$ cat src/rtl/line_trig_filt.sv
// Line-trigger glitch filter, edge detector, line-strobe divider and period monitor.
// Define LINE_TRIG_PERIOD_EN to build the period counter; otherwise PERIOD/PERIOD_VLD/OVF are tied to 0.
module line_trig_filt #(
    parameter int   FILT_W = 8,
    parameter int   DIV_W  = 8,
    parameter int   PER_W  = 24,
    parameter logic INIT   = 1'b0
) (
    input  logic              CLK,
    input  logic              RST_N,
    input  logic              DIN,
    input  logic              EN,
    input  logic [FILT_W-1:0] FILT_LEN,
    input  logic [DIV_W-1:0]  DIV,
    output logic              LEVEL,
    output logic              RISE,
    output logic              FALL,
    output logic              LINE_STB,
    output logic [PER_W-1:0]  PERIOD,
    output logic              PERIOD_VLD,
    output logic              OVF
);

    typedef enum logic [1:0] {IDLE, ARM, RUN} state_t;

    state_t            state;
    logic [FILT_W-1:0] fcnt;
    logic [DIV_W-1:0]  dcnt;

    // fcnt never passes FILT_LEN unless FILT_LEN shrinks, hence >= rather than ==.
    always_ff @(posedge CLK or negedge RST_N) begin
        if (!RST_N) begin
            fcnt  <= '0;
            LEVEL <= INIT;
            RISE  <= 1'b0;
            FALL  <= 1'b0;
        end else begin
            RISE <= 1'b0;
            FALL <= 1'b0;
            if (DIN == LEVEL) begin
                fcnt <= '0;
            end else if (fcnt >= FILT_LEN) begin
                LEVEL <= DIN;
                fcnt  <= '0;
                RISE  <= DIN;
                FALL  <= ~DIN;
            end else begin
                fcnt <= fcnt + 1'b1;
            end
        end
    end

`ifdef LINE_TRIG_PERIOD_EN
    localparam logic [PER_W-1:0] PMAX = '1;
    logic [PER_W-1:0] pcnt;
`endif

    // EN low overrides everything, including a RISE on the same edge.
    always_ff @(posedge CLK or negedge RST_N) begin
        if (!RST_N) begin
            state    <= IDLE;
            dcnt     <= '0;
            LINE_STB <= 1'b0;
`ifdef LINE_TRIG_PERIOD_EN
            pcnt       <= '0;
            PERIOD     <= '0;
            PERIOD_VLD <= 1'b0;
            OVF        <= 1'b0;
`endif
        end else begin
            LINE_STB <= 1'b0;
`ifdef LINE_TRIG_PERIOD_EN
            PERIOD_VLD <= 1'b0;
`endif
            if (!EN) begin
                state <= IDLE;
                dcnt  <= '0;
`ifdef LINE_TRIG_PERIOD_EN
                pcnt  <= '0;
`endif
            end else begin
                case (state)
                    IDLE: state <= ARM;
                    ARM: begin
                        if (RISE) begin
                            state    <= RUN;
                            LINE_STB <= 1'b1;
                            dcnt     <= (DIV == '0) ? '0 : DIV_W'(1);
`ifdef LINE_TRIG_PERIOD_EN
                            pcnt     <= PER_W'(1);
`endif
                        end
                    end
                    RUN: begin
                        if (RISE) begin
                            LINE_STB <= (dcnt == '0);
                            dcnt     <= (dcnt >= DIV) ? '0 : dcnt + 1'b1;
`ifdef LINE_TRIG_PERIOD_EN
                            PERIOD     <= pcnt;
                            OVF        <= (pcnt == PMAX);
                            PERIOD_VLD <= 1'b1;
                            pcnt       <= PER_W'(1);
                        end else if (pcnt != PMAX) begin
                            pcnt <= pcnt + 1'b1;
`endif
                        end
                    end
                    default: state <= IDLE;
                endcase
            end
        end
    end

`ifndef LINE_TRIG_PERIOD_EN
    assign PERIOD     = '0;
    assign PERIOD_VLD = 1'b0;
    assign OVF        = 1'b0;
`endif

endmodule

$ cat config.mk
export PLATFORM = asap7
export DESIGN_NAME = line_trig_filt
export DESIGN_NICKNAME = d
export VERILOG_FILES = /design/src/rtl/line_trig_filt.sv
export SDC_FILE = /design/constraint.sdc
export NUM_CORES = 1
export LEC_CHECK = 0
export ABC_CLOCK_PERIOD_IN_PS = 580
export BUFFER_PORTS_ARGS = -buffer_cell BUFx2_ASAP7_75t_R
export CORE_MARGIN = 1
export CORE_UTILIZATION = 40
export CORNER = TC
export DETAILED_ROUTE_END_ITERATION = 10
export SKIP_CTS_REPAIR_TIMING = 1
export SLEW_MARGIN = 20
export SYNTH_ARGS = -nofsm -noshare
export SYNTH_HDL_FRONTEND = slang
export SYNTH_SLANG_ARGS = --single-unit
$ cat constraint.sdc
# times in ps, capacitances in fF
create_clock -name CLK -period 580 [get_ports CLK]
set_input_delay 0 -clock CLK [delete_from_list [all_inputs] [get_ports CLK]]
set_output_delay 0 -clock CLK [all_outputs]
set_load 0.5 [all_outputs]
# Yosys cells after proc, flatten, opt, wreduce, memory -nomap -nowiden
# Cells that the tools add are included.
word_totals:
  regBits: 22
  latchBits: 0
  ramBits: 0
  mem_bits_ro: 0
  in_bits: 20
  out_inout_bits: 30
  word_cells: 45
  memories: 0
classes:
  addsub: 2
  n_mul: 0
  div_mod_pow: 0
  order_cmp: 2
  eq_ne: 7
  n_shift: 0
  mux: 19
  n_bitwise: 2
  n_reduce_logical: 6
op_table:
  columns: ["operator", "n"]
  rows:
  - ["2-to-1 mux 8 bit", 6]
  - ["adder 8 x 1 -> 8 bit, second input constant", 2]
  - [">= comparator 8 bit", 2]
  - ["zero test 8 bit", 2]
  - ["one-hot mux 8 bit (2 select lines)", 1]
  - ["2-to-1 mux 1 bit", 8]
  - ["inequality test 3 bit, second input constant", 2]
  - ["one-hot mux 2 bit (3 select lines)", 1]
  - ["2-to-1 mux 2 bit", 2]
  - ["AND reduction 2 bit", 2]
  - ["inequality test 3 x 1 -> 1 bit, second input constant", 1]
  - ["AND reduction 3 bit", 1]
  - ["equality test 2 x 1 -> 1 bit, second input constant", 1]
  - ["equality test 2 bit, second input constant", 1]
  - ["zero test 2 bit", 1]
  - ["inequality test 2 bit, second input constant", 1]
  - ["NOT 1 bit", 2]
  - ["one-hot mux 1 bit (2 select lines)", 1]
  - ["equality test 1 bit", 1]

# Logic depth before layout (Yosys ltp)
# Gate-level depths: netlist of run 1.
depth:
  word_depth: 5
  ltp_mapped: 6
  depth_no_buf: 5

# Worst setup path before layout of run 1
# No wires, ideal clock.
synth_path:
  path_kind: "flip-flop to flip-flop"
  startpoint: "register state[0]"
  endpoint: "register dcnt[6]"
  setup_ps: 18.8
  arrival_ps: 243.6
  required_time_ps: 561.2
  setup_slack_ps: 317.7
  path_stages_with_launch: 6
  path_buffers: 0
  period_less_slack_ps: 262.3
  cell_sequence: "DFFASRHQNx1 -> XNOR2x1 -> OA21x2 -> OR5x1 -> XOR2x2 -> OA21x2"
synth_between:
  elab_chain_len: 3
  elab_cells_between_ends: 8
  classes_between: "eq/ne (5); mux (2); reduce/logical (1)"
synth_lines:
  columns: ["item", "line", "source"]
  rows:
  - ["from (decl)", "26", "state_t state;"]
  - ["from (signal assigned)", "61", "state <= IDLE;"]
  - ["from (signal assigned)", "76", "state <= IDLE;"]
  - ["from (signal assigned)", "83", "IDLE: state <= ARM;"]
  - ["equality test 2 bit / equality test 2 x 1 -> 1 bit (equally long branches)", "82", "case (state)"]
  - ["inequality test 3 x 1 -> 1 bit (no source line), or another cell as far along", null, null]
  - ["AND reduction 3 bit (no source line) / 2-to-1 mux 8 bit (equally long branches)", null, null]
  - ["to (signal assigned)", "88", "dcnt <= (DIV == '0) ? '0 : DIV_W'(1);"]
  - ["to (signal assigned)", "97", "dcnt <= (dcnt >= DIV) ? '0 : dcnt + 1'b1;"]
  - ["to (decl)", "28", "logic [DIV_W-1:0] dcnt;"]
# Several ways; a longest one is shown, not always the timed one.
# A chain may end at the register's enable or synchronous reset.

# Worst setup path after layout of run 1
# Same ends and word-level chain as after synthesis.

==> results.sh, run 1 <==
export IMPL_cap_violations=0
export IMPL_synth_async_reset_ratio_pct=100.0
export IMPL_relSlewSlack_pct=68.22
export IMPL_ios=50
export IMPL_gr_total_overflow=0
export IMPL_ys_types=34
export IMPL_r2r_end="dcnt[6]$_DFFE_PN0P_"
export IMPL_grt_pass1_vias=1525
export IMPL_synth_area_um2=22.50
export IMPL_ys_ff_latch=22
export IMPL_setup_violations=0
export IMPL_vdd_ir_drop_max_mv=0.7733
export IMPL_die_x_um=9.499
export IMPL_outcome="complete, no violations"
export IMPL_cts_made_buffers=3
export IMPL_grt_max_degree=23
export IMPL_p_leak_nw=18.04
export IMPL_syn_inst=165
export IMPL_drtAntennaViolNets=0
export IMPL_reg2reg_depth=5
export IMPL_powerDensity_nw_per_um2=3300
export IMPL_dpl_cell_area_um2=25.63
export IMPL_period_minus_slack_ps=295.9
export IMPL_top_layer_used="M5"
export IMPL_fmax_ghz=3.380
export IMPL_critPathTopFamily="flip-flops"
export IMPL_clockBufferDepth=2
export IMPL_hpwlAfterDp_um=334.3
export IMPL_clockRootBuffer="BUFx2"
export IMPL_cp_slowest_cell="DFFASRHQNx1"
export IMPL_report_final_slew_viol_count=0
export IMPL_clk_latency_ps=48
export IMPL_grt_use_total_pct=5.865
export IMPL_r2r_start="state[0]$_DFFE_PN0P_"
export IMPL_start_kind="flop"
export IMPL_yosysWarnings=1
export IMPL_synth_commonest_cells="28 x BUFx2, 22 x DFFASRHQNx1, 12 x OA21x2"
export IMPL_drt_total_wl_um=423
export IMPL_holdCritPathClass="in2reg"
export IMPL_yosys_area_top_type="DFFASRHQNx1"
export IMPL_cp_common_cell="OA21x2"
export IMPL_routed_via_density=5.926
export IMPL_first_pass_iters=2
export IMPL_cp_max_fo=13
export IMPL_routedWlPerCell_um=1.561
export IMPL_htreeDepth=1
export IMPL_synth_main_ff_cell="DFFASRHQNx1"
export IMPL_path_class="reg2reg"
export IMPL_synth_area_per_cell_um2=0.1363
export IMPL_grt_setup_unrepaired="false"
export IMPL_timing_final_crit_share_pct=51.02
export IMPL_crit_cells=5
export IMPL_num_vias=1606
export IMPL_start_util_pct=41.41
export IMPL_dieArea_um2=90.23
export IMPL_timing_hold_violations_final=0
export IMPL_r2r_slack_ps=284
export IMPL_timing_critical_path_buf_inv=0
export IMPL_finClkSkew_ps=4.394
export IMPL_numClockSinks=22
export IMPL_drive_gt1_share_pct=40.09
export IMPL_clkTransAtPathRegs_ps=37
export IMPL_tns_ps=0
export IMPL_synth_top_cell_area_share_pct=37.07
export IMPL_die_h_um=9.499
export IMPL_cp_arrival_ps=328
export IMPL_drt_iter0_markers=4
export IMPL_fin_area_um2=26.51
export IMPL_drc=0
export IMPL_tightest_slew_ps=101.7
export IMPL_required_ps=612
export IMPL_slowest_delay_ps=83
export IMPL_synth_most_common_cell="BUFx2"
export IMPL_netlist_top_cells_area="DFFASRHQNx1 37%, BUFx2 9.1%, OA21x2 5.4%"
export IMPL_m3_length_um=218
export IMPL_cp_end_kind="flop"
export IMPL_seq_area_frac_synth_pct=37.07
export IMPL_place_gp_congestion=0.5245
export IMPL_num_antenna_cells=0
export IMPL_crit_chain="XNOR2x1, OA21x2, OR5x1, XOR2x2, OA21x2"
export IMPL_port_buffers=23
export IMPL_cts_tree="built"
export IMPL_wl_m4_um=38
export IMPL_fin_nets=239
export IMPL_core_area_um2=54.33
export IMPL_wl_m2_um=136
export IMPL_grt_pass1_wl_um=672
export IMPL_startpoint="state[0]$_DFFE_PN0P_"
export IMPL_area_growth_pct=17.82
export IMPL_endpoint="dcnt[6]$_DFFE_PN0P_"
export IMPL_rows=27
[where the power goes]
group          switching, mW  internal (mW)  total, mW
Combinational         0.0132         0.0170     0.0302
Sequential           0.00596         0.0327     0.0387
Clock                 0.0131        0.00543     0.0186
Total                 0.0323         0.0552     0.0875
[metrics by stage]
step	instances	hold WS (ps)	power (mW)	utilization (%)	setup WS (ps)
CTS	262	-40.06	0.08732	47.58	285.3
global placement	259	18.48	0.06832	47.18	298.3
detailed placement	259	20.10	0.06882	47.18	294.8
global route	271	2.962	0.09119	48.79	277.0
finish	271	3.604	0.08748	48.79	284.1
floorplan	211	-21.16	0.06450	-	317.7
[worst min-delay path by stage]
stage               cells past startpoint                 end  start  slack [ps]
global placement                        1  LINE_STB$_DFF_PN0_  RST_N          18
detailed placement                      1  LINE_STB$_DFF_PN0_  RST_N          20
finish                                  5      FALL$_DFF_PN0_    DIN           4
global route                            4  LINE_STB$_DFF_PN0_     EN           3
floorplan                               0      FALL$_DFF_PN0_  RST_N         -21
CTS                                     1  LINE_STB$_DFF_PN0_  RST_N         -40
[flip-flops by register name, indices dropped and copies added (netlist names)]
signal and cells:
dcnt 8, fcnt 8, state 2, FALL 1, LEVEL 1, LINE_STB 1, RISE 1
[worst reg2reg max path, stage delays in order, from the launching register on]
cell and delay, ps:
DFFASRHQNx1 83, XNOR2x1 32, OA21x2 42, OR5x1 63, XOR2x2 39, OA21x2 21
[placed cells by master, fill, tap and decap left out, types with 4 or more instances in the layout]
cell,Yosys,final
XNOR2x1,5,5
TIELOx1,1,26
OAI21x1,4,4
OR3x1,8,8
OR2x2,5,5
INVx1,11,11
AND2x2,7,7
BUFx2,28,35
OA21x2,12,12
TIEHIx1,1,22
AND3x2,4,4
XOR2x2,4,4
DFFASRHQNx1,22,22
OR4x1,5,5
OA211x2,6,6
AND3x1,6,6
NAND2x1,6,6
[final cells by class]
type                            instances  area, µm²
Timing Repair Buffer                   32      2.333
Clock buffer                            3     0.2187
Fill cell                             298      27.82
Inverter                               11     0.4811
Sequential cell                        22      8.340
Tie cell                               48      2.100
Multi-Input combinational cell        101      11.46
Tap cell                               54      1.575
[metal layers]
metal	up-vias	track usage, %
M1	605	-
M2	865	11.53
M3	102	12.24
M4	34	2.067
M5	0	2.735
M6	0	0
M7	-	0
[cells by family (layout without fill, tap and decap cells)]
group	count (synthesis)	count (layout)	synth area share (%)
simple gates	52	52	22.16
buf+inv	40	46	11.60
compound gates	37	37	20.03
flops	22	22	37.07
xor+xnor	11	11	8.166
other cells	2	48	0.3889
fa+ha+maj	1	1	0.5833
Power figures use the tool's default switching activity.
==> inputs of run 2 (changes only) <==
--- a/config.mk
+++ b/config.mk
@@ -5,7 +5,7 @@
 export SDC_FILE = /design/constraint.sdc
 export NUM_CORES = 1
 export LEC_CHECK = 0
-export ABC_CLOCK_PERIOD_IN_PS = 580
+export ABC_CLOCK_PERIOD_IN_PS = 285
 export BUFFER_PORTS_ARGS = -buffer_cell BUFx2_ASAP7_75t_R
 export CORE_MARGIN = 1
 export CORE_UTILIZATION = 40
==> constraint.sdc (replaced) <==
# times in ps, capacitances in fF
create_clock -name CLK -period 285 [get_ports CLK]
set_input_delay 0 -clock CLK [delete_from_list [all_inputs] [get_ports CLK]]
set_output_delay 0 -clock CLK [all_outputs]
set_load 0.5 [all_outputs]
==> run 2 against run 1 <==
- hold slack got worse by 1.7 ps
- global-route usage rose by 0.12 points
- critical path type unchanged
- combinational power rose by 140%
- first-iteration DRC count rose to 5.3 times the previous value
- largest cell class unchanged
- register-to-register slack got worse by 280 ps
- core utilization rose by 2.4 points
==> results.sh, run 2 (same netlist as run 1, synthesis figures left out) <==
export IMPL_required_ps=318
export IMPL_m3_length_um=223
export IMPL_hpwlAfterDp_um=356.6
export IMPL_critPathTopFamily="flip-flops"
export IMPL_finClkSkew_ps=5.939
export IMPL_p_leak_nw=20.37
export IMPL_slowest_delay_ps=84
export IMPL_fin_util_pct=51.15
export IMPL_clockRootBuffer="BUFx2"
export IMPL_grt_pass1_wl_um=692
export IMPL_top_layer_used="M5"
export IMPL_fmax_ghz=3.553
export IMPL_final_cell_mix="37 x BUFx2, 26 x TIELOx1, 22 x DFFASRHQNx1, 22 x TIEHIx1, 12 x OA21x2"
export IMPL_setup_violations=0
export IMPL_holdCritPathClass="in2async"
export IMPL_htreeDepth=1
export IMPL_dieArea_um2=90.23
export IMPL_startpoint="state[0]$_DFFE_PN0P_"
export IMPL_rows=27
export IMPL_reg2reg_depth=5
export IMPL_r2r_start="state[0]$_DFFE_PN0P_"
export IMPL_first_pass_iters=3
export IMPL_clk_latency_ps=50
export IMPL_seq_area_um2=8.340
export IMPL_drt_iter0_markers=21
export IMPL_ios=50
export IMPL_grt_setup_unrepaired="false"
export IMPL_grt_max_degree=23
export IMPL_cp_common_cell="OA21x2"
export IMPL_cts_tree="built"
export IMPL_setup_slack_ps=3.517
export IMPL_drc=0
export IMPL_grt_pass1_vias=1603
export IMPL_path_class="reg2reg"
export IMPL_tightest_slew_ps=101.1
export IMPL_die_x_um=9.499
export IMPL_fill_cells=325
export IMPL_cp_slowest_cell="DFFASRHQNx1"
export IMPL_num_antenna_cells=0
export IMPL_powerDensity_nw_per_um2=7130
export IMPL_numClockSinks=22
export IMPL_timing_critical_path_buf_inv=0
export IMPL_timing_hold_violations_final=0
export IMPL_clkTransAtPathRegs_ps=41
export IMPL_endpoint="dcnt[6]$_DFFE_PN0P_"
export IMPL_port_buffers=23
export IMPL_cp_end_kind="flop"
export IMPL_drt_total_wl_um=444
export IMPL_routedWlPerCell_um=1.558
export IMPL_r2r_slack_ps=4
export IMPL_cp_arrival_ps=314
export IMPL_r2r_end="dcnt[6]$_DFFE_PN0P_"
export IMPL_die_h_um=9.499
export IMPL_cap_violations=0
export IMPL_tns_ps=0
export IMPL_timing_final_crit_share_pct=98.77
export IMPL_multi_input_area_um2=11.46
export IMPL_largestRegisters="dcnt: 8 flops, fcnt: 8 flops, state: 2 flops"
export IMPL_wl_m4_um=28
export IMPL_start_util_pct=41.41
export IMPL_start_kind="flop"
export IMPL_clockBufferDepth=2
export IMPL_grt_use_total_pct=5.985
export IMPL_wl_m2_um=163
export IMPL_vdd_ir_drop_max_mv=2.152
export IMPL_place_gp_congestion=0.5456
export IMPL_drive_gt1_share_pct=43.72
export IMPL_relSlewSlack_pct=68.42
export IMPL_area_growth_pct=23.53
export IMPL_fin_nets=252
export IMPL_period_minus_slack_ps=281.5
export IMPL_routed_via_density=5.839
export IMPL_outcome="complete, no violations"
export IMPL_crit_chain="XNOR2x1, OA21x2, OR5x1, XOR2x2, OA21x2"
export IMPL_num_vias=1664
export IMPL_core_area_um2=54.33
export IMPL_cts_made_buffers=3
export IMPL_gr_total_overflow=0
export IMPL_report_final_slew_viol_count=0
export IMPL_pre_cts_slack_ps=15.39
export IMPL_cp_max_fo=5
export IMPL_crit_cells=5
export IMPL_mostFrequentLayoutCell="BUFx2"
export IMPL_drtAntennaViolNets=0
run 2: cell types whose count changed in the layout (fill, tap and decap cells not counted), sizes merged:
cell  previous run  this run
BUF             35        49
run 2: per-layer routing:
layer / vias up / track usage, %
M1: 629 / -
M7: - / 0
M3: 89 / 12.49
M6: 0 / 0
M4: 34 / 2.021
M5: 0 / 2.927
M2: 912 / 11.71
run 2: worst register-to-register path, stage delays in order (launching register included):
cell and delay [ps]:
DFFASRHQNx1 84, XNOR2x1 32, OA21x2 31, OR5x1 57
XOR2x2 39, OA21x2 21
run 2: report_power, final:
part	internal, mW	total (mW)	switching, mW
Combinational	0.0395	0.0713	0.0318
Clock	0.0227	0.0516	0.0289
Sequential	0.0666	0.0753	0.00872
Total	0.129	0.198	0.0694
run 2: area by class of cell:
class                      count  area share [%]
multi-input combinational    101           41.24
clock buffer                   4           1.417
tap                           54           5.666
inverter                      11           1.731
tie                           48           7.555
sequential                    22           30.01
timing repair buffer          45           12.38
run 2: worst min-delay path by stage:
stage	from	endpoint	slack, ps	cells past startpoint
5_1_grt	EN	state[1]$_DFFE_PN0P_	2	4
3_3_place_gp	RST_N	LINE_STB$_DFF_PN0_	18	1
6_report	RST_N	LINE_STB$_DFF_PN0_	2	4
3_5_place_dp	RST_N	dcnt[0]$_DFFE_PN0P_	19	1
2_1_floorplan	RST_N	FALL$_DFF_PN0_	-21	0
4_1_cts	RST_N	LINE_STB$_DFF_PN0_	-43	1
run 2: through the flow:
step           instance area (µm²)  instances  hold WS (ps)  total power [mW]
2_1_floorplan                24.51        211        -21.16            0.1312
3_3_place_gp                 26.59        270         18.35            0.1448
3_5_place_dp                 26.59        270         18.82            0.1463
4_1_cts                      26.99        274        -43.45            0.1972
5_1_grt                      27.79        285         1.709            0.2055
6_report                     27.79        285         1.881            0.1981
==> inputs of run 3 (changes only) <==
--- a/config.mk
+++ b/config.mk
@@ -10,7 +10,9 @@
 export CORE_MARGIN = 1
 export CORE_UTILIZATION = 40
 export CORNER = TC
+export CTS_CLUSTER_DIAMETER = 8
 export DETAILED_ROUTE_END_ITERATION = 10
+export HOLD_SLACK_MARGIN = 5.0
 export SKIP_CTS_REPAIR_TIMING = 1
 export SLEW_MARGIN = 20
 export SYNTH_ARGS = -nofsm -noshare
==> run 3 against run 2 <==
- global-route usage stayed put
- register-to-register slack hardly changed
- fmax hardly changed
- first-iteration DRC count is 19% higher
==> results.sh, run 3 (same netlist as run 1, synthesis figures left out) <==
export IMPL_cts_made_buffers=3
export IMPL_period_minus_slack_ps=281.5
export IMPL_die_h_um=9.499
export IMPL_drt_iter0_markers=25
export IMPL_grt_use_total_pct=5.985
export IMPL_drt_total_wl_um=449
export IMPL_whs_ps=15.40
export IMPL_drc=0
export IMPL_cp_arrival_ps=314
export IMPL_gr_total_overflow=0
export IMPL_dieArea_um2=90.23
export IMPL_routed_via_density=5.844
export IMPL_holdCritPathClass="in2reg"
export IMPL_routedWlPerCell_um=1.559
export IMPL_final_cell_mix="40 x BUFx2, 26 x TIELOx1, 22 x DFFASRHQNx1, 22 x TIEHIx1, 12 x OA21x2"
export IMPL_r2r_slack_ps=3
export IMPL_area_growth_pct=24.50
export IMPL_fin_area_um2=28.01
export IMPL_cp_max_fo=5
export IMPL_clkTransAtPathRegs_ps=41
export IMPL_tightest_slew_ps=101.4
export IMPL_fmax_ghz=3.552
export IMPL_num_antenna_cells=0
export IMPL_clockBufferDepth=2
export IMPL_outcome="complete, no violations"
export IMPL_fin_nets=255
export IMPL_fill_cells=324
export IMPL_r2r_start="state[0]$_DFFE_PN0P_"
export IMPL_ios=50
export IMPL_start_kind="flop"
export IMPL_dpl_cell_area_um2=26.59
export IMPL_port_buffers=23
export IMPL_whs_path_depth=4
export IMPL_grt_setup_unrepaired="false"
export IMPL_grt_pass1_vias=1603
export IMPL_cp_end_kind="flop"
export IMPL_p_leak_nw=20.57
export IMPL_hold_end="fcnt[7]$_DFF_PN0_"
export IMPL_min_delay_start="FILT_LEN[7]"
export IMPL_drtAntennaViolNets=0
export IMPL_reg2reg_depth=5
export IMPL_num_vias=1683
export IMPL_report_final_slew_viol_count=0
export IMPL_die_x_um=9.499
export IMPL_timing_final_crit_share_pct=98.79
export IMPL_largestRegisters="dcnt: 8 flops, fcnt: 8 flops, state: 2 flops"
export IMPL_tns_ps=0
export IMPL_cap_violations=0
export IMPL_required_ps=318
export IMPL_numClockSinks=22
export IMPL_p_total_mw=0.1988
export IMPL_grt_pass1_wl_um=692
export IMPL_clockRootBuffer="BUFx2"
export IMPL_start_util_pct=41.41
export IMPL_mostFrequentLayoutCell="BUFx2"
export IMPL_relSlewSlack_pct=68.33
export IMPL_place_gp_congestion=0.5456
export IMPL_powerDensity_nw_per_um2=7096
export IMPL_path_class="reg2reg"
export IMPL_timing_hold_violations_final=0
export IMPL_htreeDepth=1
export IMPL_finClkSkew_ps=5.977
export IMPL_drive_gt1_share_pct=44.44
export IMPL_setup_violations=0
export IMPL_grt_max_degree=23
export IMPL_r2r_end="dcnt[6]$_DFFE_PN0P_"
export IMPL_vdd_ir_drop_max_mv=2.147
export IMPL_cts_tree="built"
export IMPL_first_pass_iters=3
export IMPL_rows=27
export IMPL_hpwlAfterDp_um=356.6
export IMPL_core_area_um2=54.33
export IMPL_clk_latency_ps=50
[run 3: layout make-up]
type | instances | area [µm²] | share of cell area (%)
multi-input combinational | 101 | 11.46 | 40.92
sequential | 22 | 8.340 | 29.78
timing repair buffer | 48 | 3.660 | 13.07
tie | 48 | 2.100 | 7.496
tap | 54 | 1.575 | 5.622
inverter | 11 | 0.4811 | 1.718
clock buffer | 4 | 0.3937 | 1.406
[run 3: layer usage]
layer / global-route usage (%) / routed length, µm / vias up
M1: - / - / 635
M3: 12.49 / 227 / 93
M5: 2.927 / 26 / 0
M6: 0 / 0 / 0
M7: 0 / 0 / -
M2: 11.71 / 165 / 921
M4: 2.021 / 28 / 34
[run 3: through the flow]
step,util [%],setup WS [ps],cells
detailed placement,48.95,15.39,270
CTS,49.68,4.365,274
global placement,48.95,17.32,270
floorplan,-,22.66,211
finish,51.56,3.457,288
global route,51.56,0.05573,288
[run 3: report_power, final]
group	internal, mW	leakage (nW)	switching [mW]
Sequential	0.0666	3.26	0.00868
Clock	0.0227	0.443	0.0288
Combinational	0.0400	16.9	0.0320
[run 3: critical path: stages, from the launching register on]
cell         delay (ps)
DFFASRHQNx1          84
XNOR2x1              32
OA21x2               31
OR5x1                57
XOR2x2               39
OA21x2               21
[run 3: how the worst max path moves through the flow]
stage	slack (ps)	end	start	cells after the start
2_1_floorplan	23	dcnt[6]$_DFFE_PN0P_	state[0]$_DFFE_PN0P_	5
3_3_place_gp	17	dcnt[6]$_DFFE_PN0P_	state[0]$_DFFE_PN0P_	5
3_5_place_dp	15	dcnt[6]$_DFFE_PN0P_	state[0]$_DFFE_PN0P_	5
4_1_cts	4	dcnt[6]$_DFFE_PN0P_	state[0]$_DFFE_PN0P_	5
5_1_grt	0.06	dcnt[6]$_DFFE_PN0P_	state[0]$_DFFE_PN0P_	5
6_report	3	dcnt[6]$_DFFE_PN0P_	state[0]$_DFFE_PN0P_	5
